**config.mk**
```make
export PLATFORM = asap7
export DESIGN_NAME = io_dec_printer
export DESIGN_NICKNAME = d
export VERILOG_FILES = /design/src/rtl/io_dec_printer.sv
export SDC_FILE = /design/constraint.sdc
export NUM_CORES = 1
export LEC_CHECK = 0
export BUFFER_PORTS_ARGS = -buffer_cell BUFx2_ASAP7_75t_R
export CORE_MARGIN = 1.5
export CORE_UTILIZATION = 31
export CORNER = TC
export DETAILED_ROUTE_END_ITERATION = 10
export GPL_ROUTABILITY_DRIVEN = 0
export PLACE_DENSITY = 0.57
export SLEW_MARGIN = 30
export SYNTH_ARGS = -nofsm -noshare
export SYNTH_HDL_FRONTEND = slang
export SYNTH_SLANG_ARGS = --single-unit
```
**constraint.sdc**
```tcl
# times in ps, capacitances in fF
create_clock -name clk -period 890 [get_ports clk]
set_input_delay 44.5 -clock clk [delete_from_list [all_inputs] [get_ports clk]]
set_output_delay 44.5 -clock clk [all_outputs]
set_load 5 [all_outputs]
```
**src/rtl/io_dec_printer.sv**
```systemverilog
// Prints each 64-bit value written by the CPU as unsigned decimal ASCII followed by a terminator byte.
// Incoming values are queued in a small FIFO and converted by a serial double-dabble engine.
//
// state | meaning
// IDLE  | waiting for a queued value; pops the FIFO head into the converter
// CONV  | 64 double-dabble iterations, binary -> 20-digit BCD
// EMIT  | presenting BCD digits, most significant non-zero digit first
// EOL   | presenting the terminator byte
module io_dec_printer #(
  parameter int          FIFO_DEPTH = 4,
  parameter logic [7:0]  EOL_CHAR   = 8'h0A
) (
  input  logic        clk,
  input  logic        rst_n,
  input  logic        io_write,
  input  logic [63:0] io_data,
  output logic        tx_valid,
  output logic [7:0]  tx_data,
  input  logic        tx_ready,
  output logic        busy,
  output logic [15:0] drop_cnt
);

  localparam int AW = $clog2(FIFO_DEPTH);

  typedef enum logic [1:0] {IDLE, CONV, EMIT, EOL} state_t;

  state_t      state, state_nxt;
  logic        io_write_q;
  logic [63:0] mem [FIFO_DEPTH];
  logic [AW:0] wr_ptr, rd_ptr;
  logic        empty, full, write_edge, push, pop;

  logic [63:0] bin, bin_shift;
  logic [79:0] bcd, bcd_adj, bcd_shift;
  logic [5:0]  conv_cnt;
  logic [4:0]  dig_idx, lead_idx;
  logic [3:0]  cur_digit;

  assign empty      = (wr_ptr == rd_ptr);
  assign full       = (wr_ptr[AW] != rd_ptr[AW]) && (wr_ptr[AW-1:0] == rd_ptr[AW-1:0]);
  assign write_edge = io_write && !io_write_q;
  assign pop        = (state == IDLE) && !empty;
  assign push       = write_edge && (!full || pop);
  assign busy       = !empty || (state != IDLE);
  assign cur_digit  = bcd[{dig_idx, 2'b00} +: 4];

  // One double-dabble step; lead_idx finds the top non-zero digit of the step result
  // so the final iteration can hand EMIT its start position without a skip cycle.
  always_comb begin
    bcd_adj = bcd;
    for (int i = 0; i < 20; i++) begin
      if (bcd[4*i +: 4] >= 4'd5) bcd_adj[4*i +: 4] = bcd[4*i +: 4] + 4'd3;
    end
    {bcd_shift, bin_shift} = {bcd_adj[78:0], bin, 1'b0};
    lead_idx = '0;
    for (int i = 0; i < 20; i++) begin
      if (bcd_shift[4*i +: 4] != 4'd0) lead_idx = 5'(i);
    end
  end

  always_comb begin
    state_nxt = state;
    tx_valid  = 1'b0;
    tx_data   = 8'h00;
    case (state)
      IDLE: if (!empty) state_nxt = CONV;
      CONV: if (conv_cnt == 6'd0) state_nxt = EMIT;
      EMIT: begin
        tx_valid = 1'b1;
        tx_data  = 8'h30 + {4'h0, cur_digit};
        if (tx_ready && dig_idx == 5'd0) state_nxt = EOL;
      end
      EOL: begin
        tx_valid = 1'b1;
        tx_data  = EOL_CHAR;
        if (tx_ready) state_nxt = IDLE;
      end
      default: state_nxt = IDLE;
    endcase
  end

  always_ff @(posedge clk or negedge rst_n) begin
    if (!rst_n) state <= IDLE;
    else        state <= state_nxt;
  end

  // Storage carries no reset; emptiness is defined by the pointers alone.
  always_ff @(posedge clk) begin
    if (push) mem[wr_ptr[AW-1:0]] <= io_data;
  end

  always_ff @(posedge clk or negedge rst_n) begin
    if (!rst_n) begin
      io_write_q <= 1'b0;
      wr_ptr     <= '0;
      rd_ptr     <= '0;
      drop_cnt   <= '0;
      bin        <= '0;
      bcd        <= '0;
      conv_cnt   <= '0;
      dig_idx    <= '0;
    end else begin
      io_write_q <= io_write;
      if (push) wr_ptr <= wr_ptr + 1'b1;
      else if (write_edge && drop_cnt != 16'hFFFF) drop_cnt <= drop_cnt + 16'd1;
      case (state)
        IDLE: if (pop) begin
          rd_ptr   <= rd_ptr + 1'b1;
          bin      <= mem[rd_ptr[AW-1:0]];
          bcd      <= '0;
          conv_cnt <= 6'd63;
        end
        CONV: begin
          bin      <= bin_shift;
          bcd      <= bcd_shift;
          conv_cnt <= conv_cnt - 6'd1;
          if (conv_cnt == 6'd0) dig_idx <= lead_idx;
        end
        EMIT: if (tx_ready && dig_idx != 5'd0) dig_idx <= dig_idx - 5'd1;
        default: ;
      endcase
    end
  end

endmodule

```
After elaboration in Yosys (flattened, before gate mapping)
Memories as Yosys holds them, arrays and structs flattened. Cells that the tools add are included.

$add $sub $neg: 26. $lt $le $gt $ge: 20. Eq/ne operators: 13. Shift-type cells: 1. Mux-type cells: 57. Bitwise operators: 1. Reduce and logical (&&, ||, !) cells: 44.

Operator list (number): $pmux W80 S2 (1); $pmux W64 S2 (1); $mux W5 (20); $ge A4 B3 Y1 const B (20); $mux W80 (1); $shiftx A80 B8 Y4 (1); $add A4 B2 Y4 const B (19); $mux W4 (19); $reduce_bool A4 Y1 (19); $mux W64 (1); $add A16 B1 Y16 const B (1); $ne A16 B16 Y1 const B (1); $pmux W7 S2 (1); $ne A2 B2 Y1 const B (6); $pmux W6 S2 (1); $pmux W5 S2 (1); $mux W2 (4); $pmux W2 S4 (1); $add A6 B4 Y7 const A (1); $logic_and A1 B1 Y1 (7); $add A3 B1 Y3 const B (2); $logic_not A6 Y1 (1); $mux W6 (1); $reduce_and A2 Y1 (3); other kinds (20) (29).

Bits in registers: 180. Memory bits (writable): 256. Input port bits: 68. Word-level logic and storage cells: 172. Memories kept: 1.

Memories: mem (words 4, width 64, rd ports 1, clocked after memory_dff 0, wr ports 1, RTL line 30) `logic [63:0] mem [FIFO_DEPTH];`.

Logic depth before layout (Yosys ltp)
Gate-level depths: netlist of the first run.

Depth after elaboration: 24. Mapped depth: 10. Gate-level depth less buffers: 7.

Worst setup path after synthesis of the first run
No wires, ideal clock.

Path kind: register to register. Start: register rd_ptr[0]. End: register drop_cnt[13]. Arrival: 345.3 ps. Slack: 516.8 ps. Cell stages (with the launch flop): 8. Cells stage by stage: DFFASRHQNx1 XNOR2x1 AND5x2 OAI21x1 OR5x1 OR3x2 OR5x1 XNOR2x1.

Longest elaborated chain between the ends: 7.

RTL lines: start: declaration (RTL line 31) `logic [AW:0] wr_ptr, rd_ptr;`; start signal: assignment (RTL line 109) `rd_ptr <= rd_ptr + 1'b1;`; $eq A3 B3 Y1 or $eq A2 B2 Y1 (tied branches) (RTL line 40, 41); $logic_not A1 Y1 or $logic_and A1 B1 Y1 (tied branches); $logic_and A1 B1 Y1 or $logic_not A1 Y1 (tied branches) (RTL line 43, 44); $logic_or A1 B1 Y1 * (RTL line 44) `assign push = write_edge && (!full || pop);`; $logic_and A1 B1 Y1 * (RTL line 44); $not A1 Y1 (no line) *; $reduce_and A2 Y1 (no line) *; end signal: assignment (RTL line 106) `else if (write_edge && drop_cnt != 16'hFFFF) drop_cnt <= drop_cnt + 16'd1;`; end: declaration (RTL line 21) `output logic [15:0] drop_cnt`.

Every way passes the cells marked *; elsewhere a longest branch is shown, timed or not. A chain may end at the register's enable or synchronous reset.

Worst setup path in the final report of the first run
Start: register dig_idx[0]. End: output port tx_data[1].

Longest elaborated chain between the ends: 3.

RTL lines: start: declaration (RTL line 37) `logic [4:0] dig_idx, lead_idx;`; start signal: assignment (RTL line 118) `if (conv_cnt == 6'd0) dig_idx <= lead_idx;`; start signal: assignment (RTL line 120) `EMIT: if (tx_ready && dig_idx != 5'd0) dig_idx <= dig_idx - 5'd1;`; $shiftx A80 B8 Y4 (RTL line 46) `assign cur_digit = bcd[{dig_idx, 2'b00} +: 4];`; $add A6 B4 Y7 (RTL line 71) `tx_data = 8'h30 + {4'h0, cur_digit};`; $pmux W7 S2 (RTL line 66) `case (state)`; end: declaration (RTL line 18) `output logic [7:0] tx_data,`.

Every way passes these cells.

==> results.json, run 1 <==
{
  "path_cells": "BUFx3 -> INVx1 -> OA211x2 -> OR3x1 -> AND3x1 -> OA21x2 -> OR3x1 -> AND2x2 -> BUFx2",
  "max_stage_delay_ps": 86,
  "synth_area_leaders": "DFFHQNx1 23%, DFFASRHQNx1 21%, AO21x1 8.9%, OA211x2 8.9%, NAND2x1 7.7%",
  "routed.top_layer": "M5",
  "overflow": 0,
  "netlist_instances": 2538,
  "hpwl_um": 3910,
  "crit_fanout": 50,
  "reg2reg_setup_slack_ps": 375,
  "fp.dieH_um": 35.6,
  "core-area_mm2": 0.00106,
  "maxCapViolCount": 0,
  "firstDrtPassIters": 4,
  "required_ps": 846,
  "diodes": 0,
  "die_x_um": 35.6,
  "m4_length_um": 390,
  "cts_buffer_depth": 3,
  "crit_family": "buffers and inverters",
  "area_growth_pct": 12.3,
  "skew_ps": 11.3,
  "slew_violations": 0,
  "wl_um": 6630,
  "row_count": 120,
  "yosysSeqAreaShare_pct": 43.3,
  "worst-path-buf-inv": 3,
  "critPathCaptureType": "output pin",
  "grt_start_max_net_pins": 144,
  "hold_path.class": "in2async",
  "worstSetupPathType": "reg2out",
  "reg2reg_to": "mem[0][20]$_DFFE_PP_",
  "slowest_stage": "INVx1",
  "worstPathArrival_ps": 538,
  "cts_tree": "done",
  "num_vias": 22600,
  "finalSetupTns_ps": 0,
  "fin_nets": 2935,
  "status": "complete, no violations",
  "wl_m2_um": 2940,
  "fillCellCount": 5197,
  "layout.area.seq_um2": 143,
  "clk_pin_slew_ps": 20,
  "power.density_mw_per_mm2": 5480,
  "synth_area_per_cell_um2": 0.130,
  "startpoint_type": "flop",
  "max_freq_mhz": 1720,
  "yosysMostFrequentCell": "AO21x1",
  "numCtsBuffers": 25,
  "clock_latency_ps": 101,
  "cts_root_buf": "BUFx8",
  "finalHoldViolCount": 0,
  "reg2reg_from": "state[1]$_DFFE_PN0P_",
  "clock-sinks": 436,
  "ant_nets": 0,
  "synth_area_um2": 330,
  "synthFlopType": "DFFHQNx1",
  "slew_headroom_pct": 33.4,
  "yosys.area.top_type": "DFFHQNx1",
  "gr-usage-all-layers_pct": 6.10,
  "start_util_pct": 31.2,
  "m3WireLength_um": 3200,
  "die-area_mm2": 0.00127,
  "synthArstFlopShare_pct": 41.3,
  "first_global_vias": 20200,
  "wl_per_cell_um": 2.08,
  "rr_worst_depth": 10,
  "netlist_top_cells_count": "335 x AO21x1, 290 x NAND2x1, 282 x INVx1",
  "htreeDepth": 1,
  "cp_common_cell": "OR3x1",
  "portBuffers": 91,
  "synth.top_cell.area_share_pct": 22.6,
  "rsz0062_at_grt": "false",
  "worst_slew_pin_slew_ps": 213,
  "drt_iter0_drc": 542,
  "synth_seq_cells": 436,
  "multiInputGateArea_um2": 158,
  "synth.distinct_cells": 39,
  "drive_above_1_share_pct": 28.3,
  "yosysWarnings": 1,
  "p_leak_nw": 319,
  "vias_per_cell": 7.08,
  "setup_viol": 0,
  "period_share_pct": 65.5,
  "io-pin-count": 94,
  "route.detailed.drc": 0,
  "grt_pass1_wl_um": 10500,
  "period_minus_slack_ps": 583,
  "final_util_pct": 35.1,
  "ir_drop_mv": 1.86
}
registers in the layout (all words and copies together) (netlist names):
name,flops
mem,256
dig_idx,5
bin,64
drop_cnt,16
state,2
wr_ptr,3
bcd,80
io_write_q,1
rd_ptr,3
conv_cnt,6
where the power goes:
part           switching (mW)  total (mW)  internal (mW)  leakage (nW)
clock network           0.217       0.452          0.234          16.3
registers               0.141       0.980          0.839          88.0
logic                   0.232       0.595          0.364           214
what timing repair did:
action                                 4_1_cts  5_1_grt
setup buffers                                0        0
setup endpoints to repair                    0        0
endpoints found under the hold margin      330       23
hold buffers                               222        1
worst max-delay path by stage:
stage / start / endpoint / slack [ps] / depth (start not counted)
after floorplan: rd_ptr[0]$_DFFE_PN0P_ / drop_cnt[13]$_DFFE_PN0P_ / 517 / 7
after global placement: rd_ptr[0]$_DFFE_PN0P_ / bin[17]$_DFFE_PN0P_ / 373 / 6
after detailed placement: state[1]$_DFFE_PN0P_ / bin[12]$_DFFE_PN0P_ / 384 / 6
after CTS: dig_idx[1]$_DFFE_PN0P_ / tx_data[1] / 293 / 9
after global routing: dig_idx[0]$_DFFE_PN0P_ / tx_data[1] / 277 / 9
final: dig_idx[0]$_DFFE_PN0P_ / tx_data[1] / 307 / 9
placed cells by master (no fill, tap or decap), types with 23 or more instances in the layout:
cell type,Yosys,final
AO21x1,335,335
BUFx2,214,314
NAND2x1,290,290
INVx1,282,283
DFFHQNx1,256,256
OA211x2,251,251
NOR2x1,231,231
DFFASRHQNx1,180,180
TIEHIx1,1,180
OA21x2,107,107
OR3x1,106,106
AND3x1,51,51
OAI21x1,41,41
XNOR2x2,33,33
AO32x1,32,32
OAI22x1,31,31
BUFx16f,0,23
layout make-up:
class | count | area share (%)
inverters | 282 | 3.34
repair buffers | 340 | 7.75
multi-input cells | 1600 | 42.8
clock inverters | 12 | 0.418
well taps | 301 | 2.37
tie cells | 182 | 2.15
flip-flops and latches | 436 | 38.6
clock buffers | 34 | 2.58
kinds of logic (layout without fill, tap and decap cells):
family / count (synthesis) / in the layout / share of synthesized area (%)
compound gates: 817 / 817 / 25.9
xor+xnor: 43 / 43 / 2.11
buf+inv: 500 / 668 / 8.61
flops: 436 / 436 / 43.3
other cells: 2 / 182 / 0.0265
simple gates: 740 / 740 / 20.0
routing by layer:
| metal | vias up | track usage, % |
|---|---|---|
| M3 | 728 | 12.4 |
| M6 | 0 | 0 |
| M1 | 8994 | - |
| M2 | 12800 | 15.4 |
| M4 | 84 | 0.942 |
| M7 | - | 0 |
| M5 | 0 | 0.875 |
worst min-delay path, stage by stage:
cell,delay [ps]
BUFx2,13
BUFx2,16
BUFx2,17
BUFx5,21
BUFx6f,25
stage by stage:
step | instances | worst slack [ps] | instance area [µm²] | hold WS [ps] | total power, mW
after global routing | 3187 | 277 | 370 | 0.459 | 2.10
after CTS | 3179 | 293 | 367 | 0.138 | 2.03
after floorplan | 2718 | 517 | 338 | 23.3 | 1.49
final | 3187 | 307 | 370 | 4.52 | 2.03
after global placement | 2908 | 373 | 339 | 53.8 | 1.54
after detailed placement | 2911 | 384 | 340 | 53.9 | 1.54
No activity file was read; power rests on OpenSTA's default activity.
==> run 2, diff against run 1 <==
Clock period 890 ps to 590 ps, I/O delays scaled along.
==> results.json, run 2 (synthesis results as in run 1) <==
{
  "io-pin-count": 94,
  "startpoint_type": "flop",
  "power.density_mw_per_mm2": 8130,
  "setup_ws_ps": 91.8,
  "period_minus_slack_ps": 498,
  "portBuffers": 91,
  "worstPathArrival_ps": 469,
  "setup_viol": 0,
  "wl_um": 6800,
  "cts_setup_buffers": 0,
  "die_x_um": 35.6,
  "ir_drop_mv": 3.13,
  "crit_fanout": 11,
  "route.detailed.drc": 0,
  "max_freq_mhz": 2010,
  "cts_tree": "done",
  "htreeDepth": 1,
  "cts_root_buf": "BUFx8",
  "postCtsHoldBufs": 270,
  "rsz0062_at_grt": "false",
  "required_ps": 561,
  "final_cell_mix": "366 x BUFx2, 335 x AO21x1, 290 x NAND2x1",
  "fin_nets": 2994,
  "routed.top_layer": "M5",
  "start_util_pct": 31.2,
  "drt_iter0_drc": 474,
  "m3WireLength_um": 3280,
  "p_leak_nw": 318,
  "cts_resized": 0,
  "cts_buffer_depth": 3,
  "slew_headroom_pct": 37.3,
  "die-area_mm2": 0.00127,
  "first_global_vias": 20600,
  "final_common_cell": "BUFx2",
  "clock_latency_ps": 100,
  "fp.dieH_um": 35.6,
  "grt_start_max_net_pins": 137,
  "firstDrtPassIters": 4,
  "num_vias": 23100,
  "core-area_mm2": 0.00106,
  "grt_pass1_wl_um": 10700,
  "worst_slew_pin_slew_ps": 201,
  "numCtsBuffers": 25,
  "clk_pin_slew_ps": 19,
  "period_share_pct": 84.4,
  "skew_ps": 11.3,
  "area_growth_pct": 12.8,
  "diodes": 0,
  "largest_register_ffs": 256,
  "maxCapViolCount": 0,
  "ant_nets": 0,
  "finalHoldViolCount": 0,
  "worstSetupPathType": "reg2out",
  "wl_per_cell_um": 2.10,
  "drive_above_1_share_pct": 29.8,
  "row_count": 120,
  "hpwl_um": 4070,
  "clock-sinks": 436,
  "vias_per_cell": 7.13,
  "wl_m2_um": 3010,
  "hold_path.class": "in2async",
  "m4_length_um": 408,
  "slew_violations": 0,
  "critPathCaptureType": "output pin",
  "finalSetupTns_ps": 0,
  "status": "complete, no violations",
  "overflow": 0,
  "gr-usage-all-layers_pct": 6.23,
  "pre_cts_slack_ps": 138
}
[run 2: path summary, 6_finish.rpt]
check                                       start                    to  slack, ps  cells after the start
setup / recovery           dig_idx[1]$_DFFE_PN0P_            tx_data[1]         92                      8
hold / removal                              rst_n   bcd[73]$_DFFE_PN0P_          3                      5
setup reg to reg            rd_ptr[0]$_DFFE_PN0P_    bin[1]$_DFFE_PN0P_        111                      7
hold reg to reg               bin[63]$_DFFE_PN0P_    bcd[0]$_DFFE_PN0P_         58                      1
max in group asynchronous                   rst_n   bcd[45]$_DFFE_PN0P_        469                      7
min in group clk                      io_data[57]  mem[1][57]$_DFFE_PP_          4                      5
[run 2: layout make-up]
class | instances | area [µm²]
clock inverter | 10 | 1.06
timing repair buffer | 399 | 31.8
tie | 182 | 7.96
fill | 5211 | 683
multi-input combinational | 1600 | 158
clock buffer | 35 | 8.57
sequential | 436 | 143
tap | 301 | 8.78
inverter | 282 | 12.3
[run 2: worst max-delay path, stage by stage, from the launching register on]
cell and delay, ps:
DFFASRHQNx1 91, INVx1 60, OA211x2 62, OR3x1 30, AND3x1 21, OA21x2 25, OR3x1 28, AND2x2 21
BUFx2 28
[run 2: layer usage]
metal / global-route usage (%) / vias to the layer above
M5: 0.751 / 0
M1: - / 9108
M4: 0.999 / 96
M7: 0 / -
M3: 12.6 / 786
M6: 0 / 0
M2: 15.9 / 13100
[run 2: stage by stage]
step	util [%]	hold slack [ps]	instance area [µm²]	cells	power, mW
6_report	35.2	3.25	372	3245	3.02
5_1_grt	35.2	1.30	372	3245	3.13
2_1_floorplan	-	8.34	338	2718	2.25
3_3_place_gp	32.3	43.5	341	2926	2.32
4_1_cts	35.1	0.228	370	3241	3.04
3_5_place_dp	32.3	43.4	341	2926	2.32
[run 2: where the power goes]
part / internal [mW] / total, mW / switching, mW
Combinational: 0.566 / 0.921 / 0.355
Clock: 0.307 / 0.623 / 0.316
Sequential: 1.27 / 1.48 / 0.211
Total: 2.14 / 3.02 / 0.882
==> run 3, diff against run 2 <==
Clock period 590 ps to 495 ps, I/O delays scaled along.
==> results.json, run 3 (synthesis results as in run 1) <==
{
  "cts_tree": "done",
  "p_sw_mw": 1.07,
  "status": "complete, no violations",
  "final_common_cell": "BUFx2",
  "rr_worst_depth": 9,
  "num_vias": 23300,
  "postCtsHoldBufs": 325,
  "vias_per_cell": 7.05,
  "die-area_mm2": 0.00127,
  "hold_path.class": "in2async",
  "skew_ps": 11.2,
  "swShare_pct": 28.8,
  "final_area_um2": 380,
  "diodes": 0,
  "largest_register_ffs": 256,
  "power.density_mw_per_mm2": 9740,
  "maxCapViolCount": 0,
  "finalSetupTns_ps": 0,
  "worstPathArrival_ps": 451,
  "slew_headroom_pct": 0.868,
  "critPathCaptureType": "output pin",
  "route.detailed.drc": 0,
  "wl_um": 6900,
  "slowest_stage": "BUFx3",
  "grt_use_m3_pct": 13.0,
  "start_util_pct": 31.2,
  "period_minus_slack_ps": 475,
  "hpwl_um": 4110,
  "htreeDepth": 1,
  "row_count": 120,
  "cp_common_cell": "OR3x1",
  "worst-path-buf-inv": 2,
  "clock_latency_ps": 100,
  "drive_above_1_share_pct": 31.3,
  "cts_setup_buffers": 0,
  "ir_drop_mv": 3.86,
  "p_seq_share_pct": 47.6,
  "hold_ws_ps": 3.19,
  "setup_viol": 0,
  "place_area_um2": 342,
  "rsz0062_at_grt": "false",
  "clk_pin_slew_ps": 18,
  "clock-sinks": 436,
  "startpoint_type": "flop",
  "grt_pass1_wl_um": 10800,
  "final_cell_mix": "416 x BUFx2, 335 x AO21x1, 290 x NAND2x1",
  "die_x_um": 35.6,
  "final_util_pct": 36.0,
  "ant_nets": 0,
  "crit_family": "simple AND/OR/NAND/NOR gates",
  "cts_buffer_depth": 3,
  "wl_per_cell_um": 2.09,
  "worstSetupPathType": "reg2out",
  "p_comb_share_pct": 30.1,
  "slew_violations": 0,
  "overflow": 0,
  "required_ps": 470,
  "fin_nets": 3057,
  "io-pin-count": 94,
  "reg2reg_setup_slack_ps": 30,
  "drt_iter0_drc": 577,
  "area_growth_pct": 15.1,
  "cts_root_buf": "BUFx8",
  "path_cells": "BUFx3 -> NAND2x1 -> OA211x2 -> OR3x1 -> AND3x1 -> OA21x2 -> OR3x1 -> AND2x2 -> BUFx2",
  "top_usage_layer": "M2",
  "worst_slew_pin_slew_ps": 317,
  "max_stage_delay_ps": 63,
  "gr-usage-all-layers_pct": 6.36,
  "grt_start_max_net_pins": 161,
  "numCtsBuffers": 25,
  "finalHoldViolCount": 0,
  "grtUsagem4_pct": 0.960,
  "max_freq_mhz": 2100,
  "grtUsagem2_pct": 16.0,
  "firstDrtPassIters": 4,
  "period_share_pct": 96.0,
  "first_global_vias": 20700,
  "p_leak_nw": 331,
  "crit_fanout": 49,
  "reg2reg_from": "rd_ptr[1]$_DFFE_PN0P_",
  "fp.dieH_um": 35.6,
  "p_int_mw": 2.63,
  "reg2reg_to": "mem[0][55]$_DFFE_PP_",
  "pwr-share-clk_pct": 22.3,
  "core-area_mm2": 0.00106,
  "portBuffers": 91
}
==> run 3: metal layers <==
| metal | part of all wire (%) | vias to the layer above | wire length [µm] |
|---|---|---|---|
| M4 | 5.8 | 91 | 402 |
| M7 | 0 | - | 0 |
| M6 | 0.043 | 0 | 3 |
| M5 | 1.7 | 2 | 117 |
| M1 | - | 9239 | - |
| M2 | 44 | 13200 | 3010 |
| M3 | 49 | 834 | 3370 |
==> run 3: power groups by stage <==
stage / Sequential, mW / Combinational, mW / Clock (mW)
after floorplan: 1.77 / 0.906 / 0
after global placement: 1.80 / 0.971 / 0
after detailed placement: 1.79 / 0.975 / 0
after CTS: 1.76 / 1.10 / 0.839
after global routing: 1.78 / 1.18 / 0.869
final: 1.76 / 1.11 / 0.824
==> run 3: final cells by class <==
type / count / area (µm²)
flip-flops and latches: 436 / 143
clock inverters: 10 / 1.59
repair buffers: 462 / 37.7
inverters: 282 / 12.3
clock buffers: 36 / 9.96
fillers: 5112 / 675
multi-input cells: 1600 / 158
well taps: 301 / 8.78
tie cells: 182 / 7.96
==> run 3: how the worst max path moves through the flow <==
stage	startpoint	endpoint	slack [ps]	cells after the start
5_1_grt	dig_idx[0]$_DFFE_PN0P_	tx_data[1]	1	8
2_1_floorplan	rd_ptr[0]$_DFFE_PN0P_	drop_cnt[13]$_DFFE_PN0P_	122	7
4_1_cts	dig_idx[1]$_DFFE_PN0P_	tx_data[1]	15	8
3_3_place_gp	rd_ptr[0]$_DFFE_PN0P_	mem[2][22]$_DFFE_PP_	94	7
6_report	dig_idx[0]$_DFFE_PN0P_	tx_data[1]	20	9
3_5_place_dp	rd_ptr[0]$_DFFE_PN0P_	mem[2][20]$_DFFE_PP_	95	7
==> run 3: stage by stage <==
step / worst slack, ps / total power [mW] / cells
after floorplan: 122 / 2.68 / 2718
after global placement: 93.9 / 2.77 / 2932
after detailed placement: 94.7 / 2.77 / 2932
after CTS: 15.2 / 3.71 / 3303
after global routing: 1.20 / 3.83 / 3309
final: 19.7 / 3.70 / 3309
==> run 3: worst min-delay path, stage by stage <==
cell and delay, ps:
BUFx2 13, BUFx2 16, BUFx2 16, BUFx5 23
BUFx6f 40
